[config.mk]
export PLATFORM = asap7
export DESIGN_NAME = dmem_responder_flat
export DESIGN_NICKNAME = d
export VERILOG_FILES = /design/src/rtl/dmem_responder_if.sv /design/src/rtl/dmem_responder.sv /design/src/flat_wrapper.sv
export SDC_FILE = /design/constraint.sdc
export NUM_CORES = 2
export LEC_CHECK = 0
export CAP_MARGIN = 20
export CORE_MARGIN = 0.75
export CORE_UTILIZATION = 50
export CORNER = BC
export DETAILED_ROUTE_END_ITERATION = 8
export DONT_BUFFER_PORTS = 1
export GPL_TIMING_DRIVEN = 0
export PLACE_DENSITY = 0.68
export SKIP_CTS_REPAIR_TIMING = 1
export SYNTH_ARGS = -nofsm -noshare
export SYNTH_HDL_FRONTEND = slang
export SYNTH_SLANG_ARGS = --single-unit
[constraint.sdc]
# times in ps, capacitances in fF
create_clock -name clk -period 565 [get_ports clk]
set_input_delay 28.25 -clock clk [delete_from_list [all_inputs] [get_ports clk]]
set_output_delay 28.25 -clock clk [all_outputs]
set_load 1 [all_outputs]
[src/rtl/dmem_responder_if.sv]
// Initiator/responder bus for the wait-stated data memory responder.
interface dmem_responder_if;
  logic        req;
  logic        we;
  logic [31:0] addr;
  logic [31:0] wdata;
  logic [3:0]  be;
  logic        ack;
  logic [31:0] rdata;
  logic        err;
  logic        busy;

  modport master (output req, we, addr, wdata, be, input ack, rdata, err, busy);
  modport slave  (input req, we, addr, wdata, be, output ack, rdata, err, busy);
endinterface

[src/rtl/dmem_responder.sv]
// Word-organised data memory with byte-enabled stores, fixed wait states and
// a one-cycle ack/err response.
//
// state | meaning
// IDLE  | waiting for req; latches the request when it arrives
// WAIT  | counting down wait states; access happens on the edge leaving WAIT
// RESP  | ack high for one cycle with registered rdata/err
module dmem_responder #(
  parameter int DEPTH_LOG2  = 6,
  parameter int WAIT_CYCLES = 2
) (
  input logic            clk,
  input logic            reset,
  dmem_responder_if.slave bus
);

  localparam int DEPTH = 1 << DEPTH_LOG2;

  typedef enum logic [1:0] {IDLE, WAIT, RESP} state_t;

  state_t      state, state_nxt;
  logic [3:0]  cnt, cnt_nxt;
  logic        we_q;
  logic [31:0] addr_q;
  logic [31:0] wdata_q;
  logic [3:0]  be_q;
  logic [31:0] rdata_q;
  logic        err_q;
  logic [31:0] mem [0:DEPTH-1];

  logic [DEPTH_LOG2-1:0] idx;
  logic [31:0]           cur_word;
  logic [31:0]           merged;
  logic                  fault;
  logic                  access;

  assign idx      = addr_q[DEPTH_LOG2+1:2];
  assign cur_word = mem[idx];
  assign fault    = (|addr_q[1:0]) | (|addr_q[31:DEPTH_LOG2+2]);
  assign access   = (state == WAIT) && (cnt == 4'd0);

  always_comb begin
    merged = cur_word;
    for (int i = 0; i < 4; i++) begin
      if (be_q[i]) merged[8*i +: 8] = wdata_q[8*i +: 8];
    end
  end

  always_comb begin
    state_nxt = state;
    cnt_nxt   = cnt;
    case (state)
      IDLE: begin
        if (bus.req) begin
          state_nxt = WAIT;
          cnt_nxt   = 4'(WAIT_CYCLES);
        end
      end
      WAIT: begin
        if (cnt != 4'd0) cnt_nxt = cnt - 4'd1;
        else             state_nxt = RESP;
      end
      RESP:    state_nxt = IDLE;
      default: state_nxt = IDLE;
    endcase
  end

  always_ff @(posedge clk or posedge reset) begin
    if (reset) begin
      state   <= IDLE;
      cnt     <= 4'd0;
      rdata_q <= 32'd0;
      err_q   <= 1'b0;
    end else begin
      state <= state_nxt;
      cnt   <= cnt_nxt;
      if (access) begin
        err_q   <= fault;
        rdata_q <= fault ? 32'd0 : (we_q ? merged : cur_word);
      end else if (state == RESP) begin
        err_q   <= 1'b0;
        rdata_q <= 32'd0;
      end
    end
  end

  // Request capture and storage are deliberately not reset; reset can only
  // discard a pending store by forcing the FSM out of WAIT.
  always_ff @(posedge clk) begin
    if (state == IDLE && bus.req) begin
      we_q    <= bus.we;
      addr_q  <= bus.addr;
      wdata_q <= bus.wdata;
      be_q    <= bus.be;
    end
    if (access && we_q && !fault) mem[idx] <= merged;
  end

  assign bus.ack   = (state == RESP);
  assign bus.busy  = (state != IDLE);
  assign bus.rdata = rdata_q;
  assign bus.err   = err_q;

endmodule

[src/flat_wrapper.sv]
// flat-port wrapper written by rule: the top's interface ports become plain ports
module dmem_responder_flat 
#(
  parameter int DEPTH_LOG2  = 6,
  parameter int WAIT_CYCLES = 2
)
  (clk, reset, bus_req, bus_we, bus_addr, bus_wdata, bus_be, bus_ack, bus_rdata, bus_err, bus_busy);
  dmem_responder_if bus_i ();
  input logic clk;
  input logic reset;
  input wire logic [$bits(bus_i.req)-1:0] bus_req;
  input wire logic [$bits(bus_i.we)-1:0] bus_we;
  input wire logic [$bits(bus_i.addr)-1:0] bus_addr;
  input wire logic [$bits(bus_i.wdata)-1:0] bus_wdata;
  input wire logic [$bits(bus_i.be)-1:0] bus_be;
  output wire logic [$bits(bus_i.ack)-1:0] bus_ack;
  output wire logic [$bits(bus_i.rdata)-1:0] bus_rdata;
  output wire logic [$bits(bus_i.err)-1:0] bus_err;
  output wire logic [$bits(bus_i.busy)-1:0] bus_busy;
  assign bus_i.req = bus_req;
  assign bus_i.we = bus_we;
  assign bus_i.addr = bus_addr;
  assign bus_i.wdata = bus_wdata;
  assign bus_i.be = bus_be;
  assign bus_ack = bus_i.ack;
  assign bus_rdata = bus_i.rdata;
  assign bus_err = bus_i.err;
  assign bus_busy = bus_i.busy;
  dmem_responder #(.DEPTH_LOG2(DEPTH_LOG2), .WAIT_CYCLES(WAIT_CYCLES)) u_core (.clk(clk), .reset(reset), .bus(bus_i));
endmodule
Word-level counts from Yosys, hierarchy flattened
Memory sizes are Yosys's and may differ from the RTL's. A register that Yosys moved wholly into a read port is not among the register bits.
Index checks and enable logic that the tools add are counted.

storage, ports and cells
  memories = 1
  input bits = 72
  output and inout bits = 35
  word-level logic and storage cells = 50
  bits in writable memories = 2,048
  bits in registers = 108

cells by class
  reduce and logical (&&, ||, !) cells = 15
  muxes and demuxes = 19
  add/subtract/negate cells = 1
  bitwise operators = 1
  equality and inequality tests = 5

memories
  name        words  bits a word  read ports  clocked after memory_dff  wr ports  RTL line              source
  u_core.mem  64     32           1           1                         1         dmem_responder.sv:29  logic [31:0] mem [0:DEPTH-1];

operator list
  operator               count
  $mux W32               4
  $mux W8                4
  $reduce_or A24 Y1      1
  $mux W4                2
  $pmux W4 S2            1
  $mux W6                1
  $ne A2 B2 Y1 const B   3
  $reduce_bool A2 Y1     3
  $logic_and A1 B1 Y1    4
  $logic_not A4 Y1       1
  $mux W1                4
  $mux W2                2
  $pmux W2 S2            1
  $reduce_bool A4 Y1     1
  $sub A4 B1 Y4 const B  1
  $reduce_and A3 Y1      1
  $eq A2 B1 Y1 const B   1
  $eq A2 B2 Y1 const B   1
  $logic_not A2 Y1       1
  $reduce_and A2 Y1      1
  $reduce_or A2 Y1       1
  $logic_not A1 Y1       1
  $or A1 B1 Y1           1

Depth between registers and ports, before layout
  depth after elaboration = 6
  mapped depth = 13
  depth with buffers taken out = 7

Worst setup path after synthesis
No wires, ideal clock.

  kind = register to register
  start = reg (tool-made name)
  end = mem u_core.mem[0][15]
  library setup time = 7.1 ps
  data required time = 557.9 ps
  slack = 273.6 ps
  arrival = 284.3 ps
  period minus slack after synthesis = 291.4 ps
  stages on the path, launching flop included = 11
  buffers on the path = 5
  cells stage by stage = DFFHQNx1 > BUFx3 > BUFx3 > BUFx2 > BUFx2 > AOI211x1 > OR4x1 > AO32x1 > AO31x2 > BUFx2 > OA21x2

RTL lines
  what           RTL line
  end, declared  dmem_responder.sv:29

==> results.md <==
- Maximum vdd drop: 9.96 mV
- Via count: 132830
- Vias in the first global route: 99465
- Final Core Density: 0.541
- Sw Share: 0.499
- Worst-path clk slew: 20 ps
- Pint: 13.4 mW
- Synth cell types: 47
- Synth Cell Area: 1500 µm²
- H-tree depth: 3
- Root Buffer: BUFx16f
- M4 Use GR: 0.248
- Violated checks: hold timing
- Critical path class: reg2reg
- Comb pwr share: 0.572
- Largest family of logic cells by synthesized area: compound AO/OA/AOI/OAI gates
- Post-synthesis simple-gate area fraction: 0.222
- RSZ-0062 raised after global routing: no
- Sequential power share: 0.225
- M2 usage: 0.491
- Period minus WS final: 548 ps
- Clk pwr share: 0.204
- Post-synth top area share: 0.412
- Worst setup SP type: register
- Num ports: 107
- Largest net degree at the start of global routing: 27
- Area grow syn2layout: 7.65%
- Gr ovfl total: 0
- Worst EP arrival: 629 ps
- TritonCTS clock tree: built
- Port buffer count: 0
- Setup TNS: 0 ps
- Final HPWL DP: 54.6 mm
- FF+latch count, synth: 2162
- Final setup viols: 0
- Top cells by area, synth: DFFHQNx1, NAND2x1, OA21x2
- Clock Path Buffers: 3
- Fin crit share: 0.969
- Static Leak: 1160 nW
- DRC Markers: 0
- Crit path required time: 646 ps
- Cell Rows: 202
- XOR/XNOR Fraction of Synth Area: 0
- Adder-cell share of the synthesized area: 0
- Least-Margin Pin Slew: 153 ps
- Worst hold slack: -2.51 ps
- Placed Area: 1520 µm²
- Synth warn: 1
- Antenna-violating nets left: 0
- M3 Usage GRT: 0.479
- Total clock buffers created by CTS: 108
- Min-Delay Path Class: in2reg
- Final WL: 78.5 mm
- DR WL/cell: 6.26 µm
- Post-synth top cells: NAND2x1, DFFHQNx1, OA21x2
- GPL Wtd Cong: 0.808
- Die Area: 3170 µm²
- Die H: 56.3 µm
- Clock Latency Late Sink: 105 ps
- Max-cap violations: 0
- First-pass GRT wire length: 95.2 mm
- Fin. max-slew vios: 0
- Nets: 11912
- Overall Global Routing Usage: 0.281
- Hold Vio Cnt, Final: 6
- GRT busiest layer: M2
- Syn_area_per_cell: 0.134 µm²
- Fin area: 1620 µm²
- FFs w/ async S/R, synth: 0.0180
- Leading area contributor after synthesis: DFFHQNx1
- Ys flop type: DFFHQNx1
- Fmax: 1830 MHz
- Clock skew: 21.5 ps
- Syn Inst Count: 11247
- Core Area: 2990 µm²
- CP max FO: 10
- Fill count: 14624
- Share of cells above drive strength 1: 0.449
- Vias per inst: 10.6
- Most common cell in the netlist: NAND2x1
- Critical path endpoint category: register
- ANT cells: 0
- Sequential area share after synthesis: 0.422
- Drt pass-1 iters: 6
- Rel. slew slack: 0.522
- DR iter-0 viols: 4021
- R2r setup slk: 17 ps
- Post-synthesis compound-gate area fraction: 0.283
- Net Sw Power: 13.4 mW
- Status: complete, but fails checks
- TritonCTS Sinks: 2162
- Cell Pwr Density: 16600 nW/µm²
- DIE WIDTH: 56.3 µm
- Initial core utilization: 0.503
-- worst max-delay path, cell delays in order (launching register included) --
cell      delay, ps
DFFHQNx1         40
BUFx6f           19
BUFx6f           17
BUFx3            31
BUFx3            36
BUFx2            52
OA211x2          37
OA21x2           22
OAI22x1          21
AOI22x1          43
AO31x2           61
BUFx3            36
OA21x2           22
-- cell families after synthesis --
family	Yosys count
AOI/OAI and AO/OA	3750
buffers and inverters	1548
DFF	2162
other	1
and+or+nand+nor	3786
-- cells in the final DEF, fill, tap and decap left out, types with 9 or more instances in the layout --
master       count
AND2x2         263
AND3x1          11
AND4x1           9
AO21x1         296
AO221x1        101
AO222x2         11
AO22x1          22
AO31x2          36
AO32x1          22
AO33x2          36
AOI211x1       126
AOI21x1         79
AOI221x1        15
AOI22x1         19
BUFx12          16
BUFx2         1091
BUFx24         119
BUFx3          363
BUFx4f          68
BUFx6f          29
DFFASRHQNx1     39
DFFHQNx1      2123
INVx1          470
INVx3           21
NAND2x1       2484
NOR2x1         203
OA211x2        525
OA21x2        1995
OA221x2         19
OA22x2          81
OA31x2           9
OA33x2          22
OAI21x1        285
OAI22x1         45
OR2x2          611
OR2x6           12
OR3x1           97
OR4x1           79
TIEHIx1         39
-- power groups by stage --
stage	sequential, mW	clock (mW)	combinational, mW
5_1_grt	6.02	5.49	14.6
6_report	6.02	5.46	15.3
4_1_cts	6.02	5.34	13.8
3_3_place_gp	6.22	0	13.8
3_5_place_dp	6.23	0	13.8
2_1_floorplan	6.20	0	8.28
-- state kept, by name (all words and copies together), names as in the netlist, named ones only --
name / cells
u_core.bus.rdata: 32
u_core.addr_q: 32
u_core.state: 2
u_core.wdata_q: 32
u_core.mem: 2048
u_core.we_q: 1
u_core.cnt: 4
u_core.be_q: 4
u_core.bus.err: 1
-- final timing paths --
path	end	cells after the start	start
max	u_core.mem[54][8]	12	register
min	u_core.wdata_q[20]	7	bus_wdata[20]
max reg2reg	u_core.mem[54][8]	12	register
min reg2reg	u_core.mem[10][24]	2	u_core.mem[10][24]
max in group asynchronous	u_core.bus.rdata[27]	9	reset
min in group asynchronous	u_core.bus.rdata[13]	8	reset
-- per-layer routing --
metal	wire length [µm]	vias up
M4	18400	4171
M7	93	-
M1	-	38894
M3	31200	17940
M2	18900	71227
M6	861	29
M5	9120	569
-- final cells by class --
type / instances / area, µm² / share of cell area
multi-input combinational: 7536 / 760 / 0.470
sequential: 2162 / 634 / 0.392
buffer: 1075 / 88.4 / 0.0546
clock buffer: 175 / 60.3 / 0.0373
timing repair buffer: 445 / 32.6 / 0.0202
inverter: 473 / 20.8 / 0.0128
tap: 608 / 17.7 / 0.0110
clock inverter: 28 / 2.74 / 0.00169
tie: 39 / 1.71 / 0.00105
-- stage by stage --
stage          worst slack [ps]  instances  total power, mW
3_3_place_gp               46.3      11893             20.0
6_report                   17.2      12541             26.8
4_1_cts                    43.1      12097             25.2
5_1_grt                    33.1      12541             26.1
3_5_place_dp               47.1      11894             20.0
2_1_floorplan               274      11285             14.5
Note: power is estimated with default switching activity, not from simulation.
